<file path="config.mk">
export PLATFORM = ihp-sg13g2
export DESIGN_NAME = move_parser
export DESIGN_NICKNAME = d
export VERILOG_FILES = /design/src/rtl/ttt_pkg.sv /design/src/rtl/win_detect.sv /design/src/rtl/move_parser.sv
export SDC_FILE = /design/constraint.sdc
export NUM_CORES = 1
export LEC_CHECK = 0
export ABC_AREA = 1
export BUFFER_PORTS_ARGS = -buffer_cell sg13g2_buf_2
export CORE_MARGIN = 25
export CORE_UTILIZATION = 35
export DETAILED_ROUTE_END_ITERATION = 6
export SLEW_MARGIN = 20
export SYNTH_ARGS = -nofsm -noshare
export SYNTH_HDL_FRONTEND = slang
export SYNTH_SLANG_ARGS = --single-unit
export TNS_END_PERCENT = 20
</file>
<file path="constraint.sdc">
create_clock -name clk -period 1.6 [get_ports clk]
set_input_delay 0.32 -clock clk [delete_from_list [all_inputs] [get_ports clk]]
set_output_delay 0.32 -clock clk [all_outputs]
set_load 0.02 [all_outputs]
</file>
<file path="src/rtl/ttt_pkg.sv">
// Shared constants and state encoding for the tic-tac-toe keystroke parser.
package ttt_pkg;

    localparam logic [7:0] CH_0    = 8'h30;
    localparam logic [7:0] CH_R_LO = 8'h72;
    localparam logic [7:0] CH_R_UP = 8'h52;
    localparam logic [7:0] CH_CR   = 8'h0D;
    localparam logic [7:0] CH_LF   = 8'h0A;

    localparam logic [1:0] WIN_NONE = 2'b00;
    localparam logic [1:0] WIN_A    = 2'b01;
    localparam logic [1:0] WIN_B    = 2'b10;
    localparam logic [1:0] WIN_DRAW = 2'b11;

    localparam logic [1:0] ERR_OCCUPIED = 2'b01;
    localparam logic [1:0] ERR_UNKNOWN  = 2'b10;
    localparam logic [1:0] ERR_OVER     = 2'b11;

    typedef enum logic [1:0] {
        IDLE = 2'd0,
        REQ  = 2'd1,
        ACK  = 2'd2
    } state_t;

endpackage

</file>
<file path="src/rtl/win_detect.sv">
// Combinational win/draw detector over row-major boards (bit i = cell i+1).
module win_detect
    import ttt_pkg::*;
#(
    parameter int ROWS = 3,
    parameter int COLS = 3
) (
    input  logic [ROWS*COLS-1:0] board_a,
    input  logic [ROWS*COLS-1:0] board_b,
    output logic [1:0]           winner
);

    logic [ROWS-1:0] w_row_a, w_row_b;
    logic [COLS-1:0] w_col_a, w_col_b;
    logic [1:0]      w_diag_a, w_diag_b;
    logic            w_win_a, w_win_b, w_full;

    genvar r, c, k;

    for (r = 0; r < ROWS; r++) begin : g_row
        assign w_row_a[r] = &board_a[r*COLS +: COLS];
        assign w_row_b[r] = &board_b[r*COLS +: COLS];
    end

    for (c = 0; c < COLS; c++) begin : g_col
        logic [ROWS-1:0] w_ca, w_cb;
        for (k = 0; k < ROWS; k++) begin : g_cell
            assign w_ca[k] = board_a[k*COLS + c];
            assign w_cb[k] = board_b[k*COLS + c];
        end
        assign w_col_a[c] = &w_ca;
        assign w_col_b[c] = &w_cb;
    end

    if (ROWS == COLS) begin : g_diag
        logic [ROWS-1:0] w_d0a, w_d0b, w_d1a, w_d1b;
        for (r = 0; r < ROWS; r++) begin : g_dcell
            assign w_d0a[r] = board_a[r*COLS + r];
            assign w_d0b[r] = board_b[r*COLS + r];
            assign w_d1a[r] = board_a[r*COLS + COLS - 1 - r];
            assign w_d1b[r] = board_b[r*COLS + COLS - 1 - r];
        end
        assign w_diag_a = {&w_d1a, &w_d0a};
        assign w_diag_b = {&w_d1b, &w_d0b};
    end else begin : g_nodiag
        assign w_diag_a = '0;
        assign w_diag_b = '0;
    end

    assign w_win_a = (|w_row_a) | (|w_col_a) | (|w_diag_a);
    assign w_win_b = (|w_row_b) | (|w_col_b) | (|w_diag_b);
    assign w_full  = &(board_a | board_b);

    always_comb begin
        winner = WIN_NONE;
        if (w_win_a)      winner = WIN_A;
        else if (w_win_b) winner = WIN_B;
        else if (w_full)  winner = WIN_DRAW;
    end

endmodule

</file>
<file path="src/rtl/move_parser.sv">
// Decodes player keystrokes into board updates and hands each change to print_board.
module move_parser
    import ttt_pkg::*;
#(
    parameter int ROWS = 3,
    parameter int COLS = 3
) (
    input  logic                 clk,
    input  logic                 reset,
    input  logic                 rx_rd,
    input  logic [7:0]           rx_dout,
    input  logic                 print_ready,
    output logic                 print_wr,
    output logic [ROWS*COLS-1:0] board_a,
    output logic [ROWS*COLS-1:0] board_b,
    output logic                 turn,
    output logic [1:0]           winner,
    output logic                 err,
    output logic [1:0]           err_code,
    output logic                 overflow
);

    localparam int N = ROWS * COLS;

    state_t         r_state, w_state_nxt;
    logic [N-1:0]   r_board_a, r_board_b, w_board_a_nxt, w_board_b_nxt;
    logic           r_turn, w_turn_nxt;
    logic           r_pend_valid, w_pend_valid_nxt;
    logic [7:0]     r_pend_byte, w_pend_byte_nxt;
    logic [1:0]     r_ack_cnt, w_ack_cnt_nxt;
    logic           r_err, w_err_nxt;
    logic [1:0]     r_err_code, w_err_code_nxt;
    logic           r_ovf, w_ovf_nxt;

    logic           w_decode;
    logic [7:0]     w_byte;
    logic           w_is_digit;
    logic [3:0]     w_cell;
    logic [N-1:0]   w_mask;
    logic [1:0]     w_winner;

    win_detect #(.ROWS(ROWS), .COLS(COLS)) u_win (
        .board_a (r_board_a),
        .board_b (r_board_b),
        .winner  (w_winner)
    );

    // Pending byte has priority so bytes are decoded in arrival order.
    assign w_decode   = (r_state == IDLE) && (r_pend_valid || rx_rd);
    assign w_byte     = r_pend_valid ? r_pend_byte : rx_dout;
    assign w_is_digit = (w_byte > CH_0) && (w_byte <= CH_0 + 8'(N));
    assign w_cell     = w_byte[3:0] - 4'd1;
    assign w_mask     = {{(N-1){1'b0}}, 1'b1} << w_cell;

    always_ff @(posedge clk or negedge reset) begin
        if (!reset) begin
            r_state      <= IDLE;
            r_board_a    <= '0;
            r_board_b    <= '0;
            r_turn       <= 1'b0;
            r_pend_valid <= 1'b0;
            r_pend_byte  <= '0;
            r_ack_cnt    <= '0;
            r_err        <= 1'b0;
            r_err_code   <= '0;
            r_ovf        <= 1'b0;
        end else begin
            r_state      <= w_state_nxt;
            r_board_a    <= w_board_a_nxt;
            r_board_b    <= w_board_b_nxt;
            r_turn       <= w_turn_nxt;
            r_pend_valid <= w_pend_valid_nxt;
            r_pend_byte  <= w_pend_byte_nxt;
            r_ack_cnt    <= w_ack_cnt_nxt;
            r_err        <= w_err_nxt;
            r_err_code   <= w_err_code_nxt;
            r_ovf        <= w_ovf_nxt;
        end
    end

    always_comb begin
        w_state_nxt      = r_state;
        w_board_a_nxt    = r_board_a;
        w_board_b_nxt    = r_board_b;
        w_turn_nxt       = r_turn;
        w_pend_valid_nxt = r_pend_valid;
        w_pend_byte_nxt  = r_pend_byte;
        w_ack_cnt_nxt    = r_ack_cnt;
        w_err_nxt        = 1'b0;
        w_err_code_nxt   = r_err_code;
        w_ovf_nxt        = 1'b0;
        print_wr         = 1'b0;

        if (rx_rd && !(r_state == IDLE && !r_pend_valid)) begin
            if (r_pend_valid && r_state != IDLE) begin
                w_ovf_nxt = 1'b1;
            end else begin
                w_pend_valid_nxt = 1'b1;
                w_pend_byte_nxt  = rx_dout;
            end
        end else if (r_state == IDLE && r_pend_valid) begin
            w_pend_valid_nxt = 1'b0;
        end

        case (r_state)
            IDLE: begin
                if (w_decode) begin
                    if (w_is_digit) begin
                        if (w_winner != WIN_NONE) begin
                            w_err_nxt      = 1'b1;
                            w_err_code_nxt = ERR_OVER;
                        end else if (|((r_board_a | r_board_b) & w_mask)) begin
                            w_err_nxt      = 1'b1;
                            w_err_code_nxt = ERR_OCCUPIED;
                        end else begin
                            if (r_turn) w_board_b_nxt = r_board_b | w_mask;
                            else        w_board_a_nxt = r_board_a | w_mask;
                            w_turn_nxt  = ~r_turn;
                            w_state_nxt = REQ;
                        end
                    end else if (w_byte == CH_R_LO || w_byte == CH_R_UP) begin
                        w_board_a_nxt = '0;
                        w_board_b_nxt = '0;
                        w_turn_nxt    = 1'b0;
                        w_state_nxt   = REQ;
                    end else if (w_byte != CH_CR && w_byte != CH_LF) begin
                        w_err_nxt      = 1'b1;
                        w_err_code_nxt = ERR_UNKNOWN;
                    end
                end
            end
            REQ: begin
                if (print_ready) begin
                    print_wr      = 1'b1;
                    w_ack_cnt_nxt = '0;
                    w_state_nxt   = ACK;
                end
            end
            ACK: begin
                if (!print_ready || r_ack_cnt == 2'd3) w_state_nxt = IDLE;
                else                                   w_ack_cnt_nxt = r_ack_cnt + 2'd1;
            end
            default: w_state_nxt = IDLE;
        endcase
    end

    assign board_a  = r_board_a;
    assign board_b  = r_board_b;
    assign turn     = r_turn;
    assign winner   = w_winner;
    assign err      = r_err;
    assign err_code = r_err_code;
    assign overflow = r_ovf;

endmodule

</file>
# Word level (Yosys, flattened, before mapping)
# Cells that the tools add are included.
dict set report totals {
  word_cells 145
  in_bits 12
  regBits 36
  out_inout_bits 26
}
dict set report classes {
  reduce_logical 52
  bitwise_logic 10
  n_shift 1
  add_sub_neg 2
  n_eq_ne 21
  magnitude_cmp 2
  n_mux 47
}
# operator n
set op_table {}
lappend op_table {{$mux W9} 9}
lappend op_table {{$reduce_and A3 Y1} 17}
lappend op_table {{$mux W2} 17}
lappend op_table {{$or A9 B9 Y9} 3}
lappend op_table {{$ne A2 B2 Y1 const B} 10}
lappend op_table {{$mux W1} 18}
lappend op_table {{$reduce_and A6 Y1} 3}
lappend op_table {{$eq A8 B7 Y1 const B} 2}
lappend op_table {{$ne A8 B4 Y1 const B} 2}
lappend op_table {{$reduce_bool A2 Y1} 6}
lappend op_table {{$reduce_or A3 Y1} 4}
lappend op_table {{$reduce_and A5 Y1} 2}
lappend op_table {{$and A9 B9 Y9} 1}
lappend op_table {{$reduce_and A9 Y1} 1}
lappend op_table {{$reduce_or A9 Y1} 1}
lappend op_table {{$shl A1 B4 Y9 const A} 1}
lappend op_table {{$gt A8 B6 Y1 const B} 1}
lappend op_table {{$le A8 B6 Y1 const B} 1}
lappend op_table {{$mux W8} 1}
lappend op_table {{$logic_and A1 B1 Y1} 7}
lappend op_table {{$ne A3 B3 Y1 const B} 2}
lappend op_table {{$pmux W2 S3} 1}
lappend op_table {{$eq A2 B2 Y1 const B} 2}
lappend op_table {{$or A1 B1 Y1} 4}
lappend op_table {{12 further kinds} 19}

# Longest topological paths before layout
# Gate-level depths: netlist of the first run.
dict set report depth {
  ltp_word 11
  depth_mapped 15
  mapped_depth_nobuf 13
}

# Cells and area by module
# A second synthesis of the first run with hierarchy kept.
dict set report hier_totals {
  hier_cells 362
  hier_area_um2 4490.6
}
# mod instances cells_per_inst seq_area_each_um2 area_per_inst_um2
set by_module_without_submodules {}
lappend by_module_without_submodules {move_parser 1 296 1763.6 3969.9}
lappend by_module_without_submodules {win_detect 1 66 0.0 520.7}

# Least setup slack after synthesis of the first run
# OpenSTA, ideal clock, no wires.
dict set report synth_path {
  kind {reg2reg}
  startpoint {register r_pend_valid}
  endpoint {register r_board_a[3], in the netlist board_a[3]}
  t_arrival_ps 1276
  required_time_ps 1481
  setup_ps 119
  slack_ps 205
  stages_incl_launch_ff 14
  period_less_slack_ps 1395
  path_buffers 3
  path_cell_list {dfrbpq_1 -> buf_8 -> nand2_2 -> nand2_2 -> nand3_1 -> nor2_2 -> nand3_1 -> nor2b_2 -> nand3_1 -> nand2_2 -> buf_8 -> buf_16 -> nand4_1 -> nand2_1}
}
dict set report synth_between {
  elab_chain_cells 8
  word_cells_on_any_way 23
  classes_between {add/sub (1); order compare (2); eq/ne (5); shift (1); mux (5); bitwise (2); reduce/logical (7)}
}
# element line_no
set synth_rtl {}
lappend synth_rtl {{from (decl)} move_parser.sv:28} ;# logic r_pend_valid, w_pend_valid_nxt;
lappend synth_rtl {{from (signal assigned)} move_parser.sv:72} ;# r_pend_valid <= w_pend_valid_nxt;
lappend synth_rtl {{parallel branches: the longest is 8 deep, another holds $sub A4 B1 Y4} n/a}
lappend synth_rtl {{to (signal assigned)} move_parser.sv:69} ;# r_board_a <= w_board_a_nxt;
lappend synth_rtl {{to (decl)} move_parser.sv:26} ;# logic [N-1:0] r_board_a, r_board_b, w_board_a_nxt, w_board_b_nxt;
# Several ways; the timed one is not identified. The select of a mux whose other input is x is not followed.
# A chain may end at the register's enable or synchronous reset.

# Worst setup path after layout of the first run
# Ends and elaborated chain as after synthesis.

==> results of run 1 <==
==> critical path: cells and delay by family (launching register included) <==
kind | cells | cell delay, ps
and+or+nand+nor | 11 | 820
buffers and inverters | 3 | 330
DFF | 1 | 280
==> metrics by stage <==
stage               total power [mW]  util, %  setup TNS [ps]  setup WS, ps
floorplan                      2.101        -               0         204.9
global placement               2.239    39.56               0         30.31
detailed placement             2.255    39.56          -444.9        -45.16
CTS                            2.679    40.82               0         6.610
global route                   2.913    42.03          -656.5        -54.10
finish                         2.751    42.03               0         44.71
==> state kept, by name, summed over array words and instances, names as in the netlist, 2 cells and up <==
name	count
board_a	9
board_b	9
err_code	2
r_ack_cnt	2
r_pend_byte	8
r_state	2
==> cell usage in the layout, fill, tap and decap left out, drive strengths merged <==
cell type  instances
nor4               1
a21oi             28
nor3               3
nand3             12
nand2b             4
nor2              33
a21o               1
buf               87
nor2b              3
dfrbpq            36
o21ai             15
nand4             19
nand2            131
mux2               1
inv               56
a22oi              1
==> worst paths after layout <==
kind | slack, ps | endpoint | startpoint
worst max-delay path | 40 | board_a[3] | r_pend_valid
worst max register to register | 40 | board_a[3] | r_pend_valid
min in group asynchronous | 340 | r_state[0] | reset
worst min-delay path | 250 | r_state[0] | print_ready
max in group asynchronous | 850 | board_a[3] | reset
worst min register to register | 290 | err_code[1] | err_code[1]
==> what timing repair did <==
action                     4_1_cts  5_1_grt
hold buffers                     0        0
hold endpoints to repair         0        0
gates resized for setup          1       21
pin swaps                        0        7
setup buffers                    0        6
setup endpoints to repair       16       22
==> kinds of logic after synthesis <==
| group | Yosys count |
|---|---|
| buf+inv | 64 |
| mux | 1 |
| simple gates | 206 |
| compound gates | 45 |
| flops | 36 |
==> metal layers <==
metal	vias to the layer above	part of all wire [%]	routed length [um]
Metal5	-	0.85	78
Metal2	1056	57	5184
Metal3	58	39	3615
Metal4	5	3.1	280
Metal1	1296	-	-
==> layout make-up <==
class	instances	area share, %
Multi-Input combinational cell	252	42.04
Sequential cell	36	34.40
Timing Repair Buffer	78	14.86
Inverter	52	5.739
Clock buffer	9	2.535
Clock inverter	4	0.4225
==> where the power goes <==
part	internal [mW]	switching, mW
logic	0.326	0.464
registers	1.45	0.0833
clock network	0.213	0.210
total	1.99	0.758
==> results.cfg, run 1 <==
[floorplanning]
coreArea_mm2 = 0.01226
fp.dieW_um = 162.7
rows = 29
initial_utilization_pct = 36.26
taps = 0
dieArea_mm2 = 0.02647
chipHeight_um = 162.7
ios = 38

[global_route]
grt_use_metal2_pct = 13.37
grt_usage_pct = 4.936
grt_first_pass_wirelength_um = 14720
use_metal4_pct = 0
metal3_usage_pct = 7.110
antenna_found_initial = 0
grt_max_degree = 9
gr-total-overflow = 0
grt_pass1_vias = 2379
top_usage_layer = Metal2

[yosys]
ys_seq_area_share_pct = 39.67
synthSimpleGateAreaFrac_pct = 38.41
syn_avg_cell_area_um2 = 12.63
syn_inst = 352
synth-main-ff-cell = dfrbpq_1
syn_nets = 364
syn_area_mm2 = 0.004445
synth_top_area_share_pct = 39.67
ys_top_cells_by_area = dfrbpq_1, nand2_1, inv_1
synth_comb_area_leader = simple AND/OR/NAND/NOR gates
synthMostInstantiatedCell = nand2_1
synth_cell_types = 27
synth-compound-area-share_pct = 9.428
netlist.top_cell.by_area = dfrbpq_1
yosys_register_bits = 36
yosysWarnings = 1
synth.mux.area_fraction_pct = 0.4082
synthXorXnorAreaFrac_pct = 0
netlist_top_cells_count = nand2_1, inv_1, dfrbpq_1, nor2_1, a21oi_1

[layout]
multi_input_area_mm2 = 0.002166
stdcell_count = 431
drive_above_1_share_pct = 22.74
nets = 441
fillers = 816
n_antenna_cell = 0
seq_area_mm2 = 0.001773
fin_area_mm2 = 0.005153
area_growth_pct = 15.92

[critical_path]
crit_required_ps = 1710
critPathMostFrequentCell = nand2_1
crit_fanout = 8
cp-end-kind = flip-flop
max_stage_delay_ps = 280
cp-start-kind = flip-flop
timing.critical_path.cells = buf_8, nand2_1, nand2_2, buf_1, nor2_2, nand3_1, nand2_1, nor3_2, nand3_1, nand2_2, nand3_1, buf_4, nand2_1, nand2_1
path_class = flip-flop to flip-flop
r2r_cells = 14
critPathSlowestCell = dfrbpq_2
arrival_ps = 1660

[drt]
routed_wirelength_um = 9158
vias = 2415
remaining_drc_errors = 0
ant_nets = 0
first_pass_iters = 4
viasPerCell = 5.603
drt-initial-drc-count = 165
avgRoutedWirePerCell_um = 21.25

[sta]
slew_headroom_pct = 91.49
fin_crit_ps = 1555
clock.fmax_mhz = 643.0
worstMarginPinSlew_ps = 213.4
hold_viol = 0
drv_fanout = 0
report.final.slew_viol_count = 0
finClkSkew_ps = 5.109
fin_crit_sh_pct = 97.21
rsz0062_at_grt = yes
whs_ps = 248.5
setup_violations = 0

[place]
gp_congestion = 0.4859
place_area_mm2 = 0.004850
hpwl_um = 7431
numPortBuffers = 37
dp_cells = 412

[clock_tree]
htree_levels = 3
cts_tree = done
cts-root-buf = buf_4
clockBufferDepth = 2
path_clk_slew_ps = 40
cts_sinks = 36
cts_buffers = 9
clk_latency_ps = 230

[pwr]
ir_drop_uv = 9073
power.density_mw_per_mm2 = 533.9
power.leakage_nw = 459.2

[worst_hold_path]
hold_path_class = input port to flip-flop
min_path_cells = 2

[run]
drv_cap = 0

[run_status]
status = complete, no violations
(Power assumes the default switching activity.)
==> run 2, diff against run 1 <==
- BUFFER_PORTS_ARGS: -buffer_cell sg13g2_buf_2 -> not set
- CTS_BUF_LIST: not set -> sg13g2_buf_8
- DONT_BUFFER_PORTS: not set -> 1
==> results.cfg, run 2 (synthesized netlist as in run 1, its figures left out) <==
[layout]
nets = 419
n_antenna_cell = 0
stdcell_count = 409
area_growth_pct = 13.63
drive_above_1_share_pct = 15.40
fin_util_pct = 41.20
fillers = 813
mostFrequentLayoutCells = nand2_1, inv_1, buf_1
final_common_cell = nand2_1

[critical_path]
crit_fanout = 8
cp-start-kind = flip-flop
crit_required_ps = 1660
arrival_ps = 1580
path_class = flip-flop to flip-flop
ff2ff_setup_slack_ps = 70
r2r-start = r_pend_valid
cp-end-kind = flip-flop
r2r_end = board_a[4]
r2r_cells = 14

[drt]
first_pass_iters = 4
vias = 2320
remaining_drc_errors = 0
ant_nets = 0
routed_wirelength_um = 9215
avgRoutedWirePerCell_um = 22.53
drt-initial-drc-count = 134
viasPerCell = 5.672

[floorplanning]
rows = 29
ios = 38
taps = 0
chipHeight_um = 162.7
initial_utilization_pct = 36.26
dieArea_mm2 = 0.02647
fp.dieW_um = 162.7
coreArea_mm2 = 0.01226

[global_route]
antenna_found_initial = 0
grt_pass1_vias = 2153
grt_usage_pct = 4.861
grt_first_pass_wirelength_um = 14440
gr-total-overflow = 0
grt_max_degree = 37

[sta]
tns_ps = 0
fin_crit_ps = 1525
worstMarginPinSlew_ps = 274.1
clock.fmax_mhz = 655.7
hold_viol = 0
setup_violations = 0
fin_crit_sh_pct = 95.31
report.final.slew_viol_count = 0
rsz0062_at_grt = yes
finClkSkew_ps = 2.020
drv_fanout = 0
slew_headroom_pct = 89.07

[clock_tree]
path_clk_slew_ps = 30
cts-root-buf = buf_8
cts_sinks = 36
cts_tree = done
clk_latency_ps = 170
cts_hold_buffers = 0
clockBufferDepth = 2
cts_buffers = 9
htree_levels = 3

[run]
drv_cap = 0

[place]
numPortBuffers = 0
dp_cells = 385
hpwl_um = 7168
gp_congestion = 0.4845

[pwr]
ir_drop_uv = 14100
total_power_mw = 2.985
power.density_mw_per_mm2 = 590.9
power.leakage_nw = 467.0

[worst_hold_path]
min_to = r_state[0]
hold_start = print_ready
min_path_cells = 1
hold_path_class = input port to flip-flop

[run_status]
status = complete, no violations
==> run 2: changes by cell type in the layout (fill, tap and decap cells not counted), sizes merged <==
| cell | before | now |
|---|---|---|
| buf | 87 | 65 |
==> run 2: how the worst max path moves through the flow <==
stage / from / endpoint / slack, ps / cells after the start
after floorplan: r_pend_valid / board_a[3] / 200 / 13
after global placement: r_pend_valid / board_a[1] / 60 / 13
after detailed placement: r_pend_valid / board_b[6] / -30 / 13
after CTS: r_pend_valid / board_a[0] / 2 / 14
after global routing: r_pend_valid / board_a[1] / -40 / 15
final: r_pend_valid / board_a[4] / 70 / 14
==> run 2: layout make-up <==
cell class / count / area [um2] / area share, %
clock buffer: 9 / 212.3 / 4.203
clock inverter: 4 / 21.77 / 0.4310
inverter: 52 / 295.7 / 5.855
multi-input combinational: 252 / 2195 / 43.46
sequential: 36 / 1765 / 34.95
timing repair buffer: 56 / 560.7 / 11.10
==> run 2: layer usage <==
metal	routed length [um]	vias to the layer above	part of all wire, %	global-route usage, %
Metal5	0	-	0	0
Metal4	381	0	4.1	0
Metal3	3566	71	39	6.579
Metal2	5267	1000	57	13.71
Metal1	-	1249	-	-
==> run 2: what timing repair did <==
item / 4_1_cts / 5_1_grt
setup buffers: 1 / 10
gates cloned: 0 / 0
setup endpoints to repair: 17 / 23
pin swaps: 1 / 12
gates resized for setup: 1 / 28
==> run 2: where the power goes <==
part           total (mW)  internal (mW)  switching [mW]
sequential           1.56           1.46          0.0993
clock               0.681          0.420           0.261
combinational       0.747          0.311           0.435
==> run 2: critical path: stages, from the launching register on <==
cell	delay, ps
dfrbpq_2	230
buf_8	100
nand2_1	40
nand2_1	100
nand2_1	80
nor2_1	80
nand2_1	40
nand2_1	60
nor3_2	100
nand3_1	120
nand2_2	110
nand3_1	140
buf_4	130
nand2_1	40
nand2_1	40
==> run 2: per-stage QoR <==
stage | hold WS, ps | area, um2 | worst slack (ps)
2_1_floorplan | 265.5 | 4445 | 204.9
3_3_place_gp | 279.9 | 4574 | 59.69
3_5_place_dp | 288.5 | 4574 | -32.73
4_1_cts | 224.4 | 4817 | 2.093
5_1_grt | 224.6 | 5051 | -38.26
6_report | 231.2 | 5051 | 74.96
==> run 3, diff against run 2 <==
- clock period: 1.6 -> 1.5 ns (I/O delays scaled with it)
==> results.cfg, run 3 (synthesized netlist as in run 1, its figures left out) <==
[drt]
first_pass_iters = 4
highest_layer = Metal5
vias = 2309
remaining_drc_errors = 0
routed_wirelength_um = 9033
avgRoutedWirePerCell_um = 22.14
viasPerCell = 5.659
wl_metal3_um = 3619
drt-initial-drc-count = 134
drt-metal2-wl_um = 5063
ant_nets = 0
wl_metal4_um = 330

[sta]
worstMarginPinSlew_ps = 273.2
fin_crit_sh_pct = 100.6
finClkSkew_ps = 5.043
drv_fanout = 0
clock.fmax_mhz = 662.6
fin_ws_ps = -9.171
rsz0062_at_grt = yes
setup_violations = 6
hold_viol = 0
report.final.slew_viol_count = 0
slew_headroom_pct = 89.10
tns_ps = -33.09
fin_crit_ps = 1509

[run]
drv_cap = 0

[place]
dp_slack_ps = -27.77
numPortBuffers = 0
dp_cells = 390
hpwl_um = 7074
gp_congestion = 0.4799

[critical_path]
cp-start-kind = flip-flop
path_class = flip-flop to flip-flop
crit_required_ps = 1550
cp-end-kind = flip-flop
arrival_ps = 1560
r2r_cells = 16
crit_fanout = 8

[clock_tree]
cts_tree = done
clockBufferDepth = 2
clk_latency_ps = 170
htree_levels = 3
cts_sinks = 36
cts_buffers = 9
cts-root-buf = buf_8
path_clk_slew_ps = 30
cts_hold_buffers = 0

[floorplanning]
fp.dieW_um = 162.7
initial_utilization_pct = 36.26
chipHeight_um = 162.7
rows = 29
taps = 0
coreArea_mm2 = 0.01226
ios = 38
dieArea_mm2 = 0.02647

[worst_hold_path]
hold_path_class = input port to flip-flop
min_path_cells = 1

[layout]
final_common_cell = nand2_1
fin_util_pct = 40.88
area_growth_pct = 12.73
mostFrequentLayoutCells = nand2_1, inv_1, buf_1
n_antenna_cell = 0
nets = 418
drive_above_1_share_pct = 14.71
stdcell_count = 408

[global_route]
grt_usage_pct = 4.861
grt_first_pass_wirelength_um = 14570
antenna_found_initial = 0
gr-total-overflow = 0
grt_max_degree = 37
grt_pass1_vias = 2306

[pwr]
ir_drop_uv = 5988
total_power_mw = 3.150
power.leakage_nw = 472.2
power.density_mw_per_mm2 = 628.7

[run_status]
violations = setup timing
status = complete, but fails checks
==> run 3: through the flow <==
step / area [um2] / hold slack, ps
finish: 5011 / 213.8
global route: 5011 / 196.3
CTS: 4908 / 203.5
detailed placement: 4607 / 288.7
global placement: 4607 / 286.2
floorplan: 4445 / 265.5
==> run 3: final cells by class <==
cell class | count | area (um2)
inverter | 52 | 295.7
clock buffer | 9 | 212.3
clock inverter | 4 | 21.77
multi-input combinational | 252 | 2188
fill | 797 | 7249
sequential | 36 | 1765
timing repair buffer | 55 | 528.0
==> run 3: critical path: stages (launching register included) <==
cell	delay [ps]
dfrbpq_2	200
buf_8	80
inv_8	30
buf_16	70
nand2_2	30
nand2_2	80
nand2_1	50
nor2_1	60
nand2_1	40
nand2_1	60
nor3_2	110
nand3_1	130
nand2_2	110
nand3_1	130
buf_4	130
nand2_2	30
nand2_1	50
==> run 3: path summary, 6_finish.rpt <==
| check | startpoint | to | slack (ps) |
|---|---|---|---|
| setup / recovery | r_pend_valid | board_a[1] | -9 |
| hold / removal | print_ready | r_state[0] | 210 |
| setup reg to reg | r_pend_valid | board_a[1] | -9 |
| hold reg to reg | r_pend_byte[6] | r_pend_byte[6] | 290 |
| max in group asynchronous | reset | err_code[1] | 1230 |
| min in group asynchronous | reset | r_pend_byte[2] | 230 |
==> run 3: where the power goes <==
part | switching [mW] | internal [mW] | total, mW
Clock | 0.272 | 0.448 | 0.721
Sequential | 0.0940 | 1.55 | 1.65
Combinational | 0.467 | 0.314 | 0.781
==> run 3: timing repair <==
item | 4_1_cts | 5_1_grt
pin swaps | 2 | 8
endpoints found under the setup margin | 12 | 23
gates resized for setup | 8 | 17
setup buffers | 3 | 2
==> run 3: routing by layer <==
metal,up-vias,track usage (%)
Metal5,-,0
Metal4,2,0
Metal3,71,7.096
Metal2,988,13.04
Metal1,1248,-
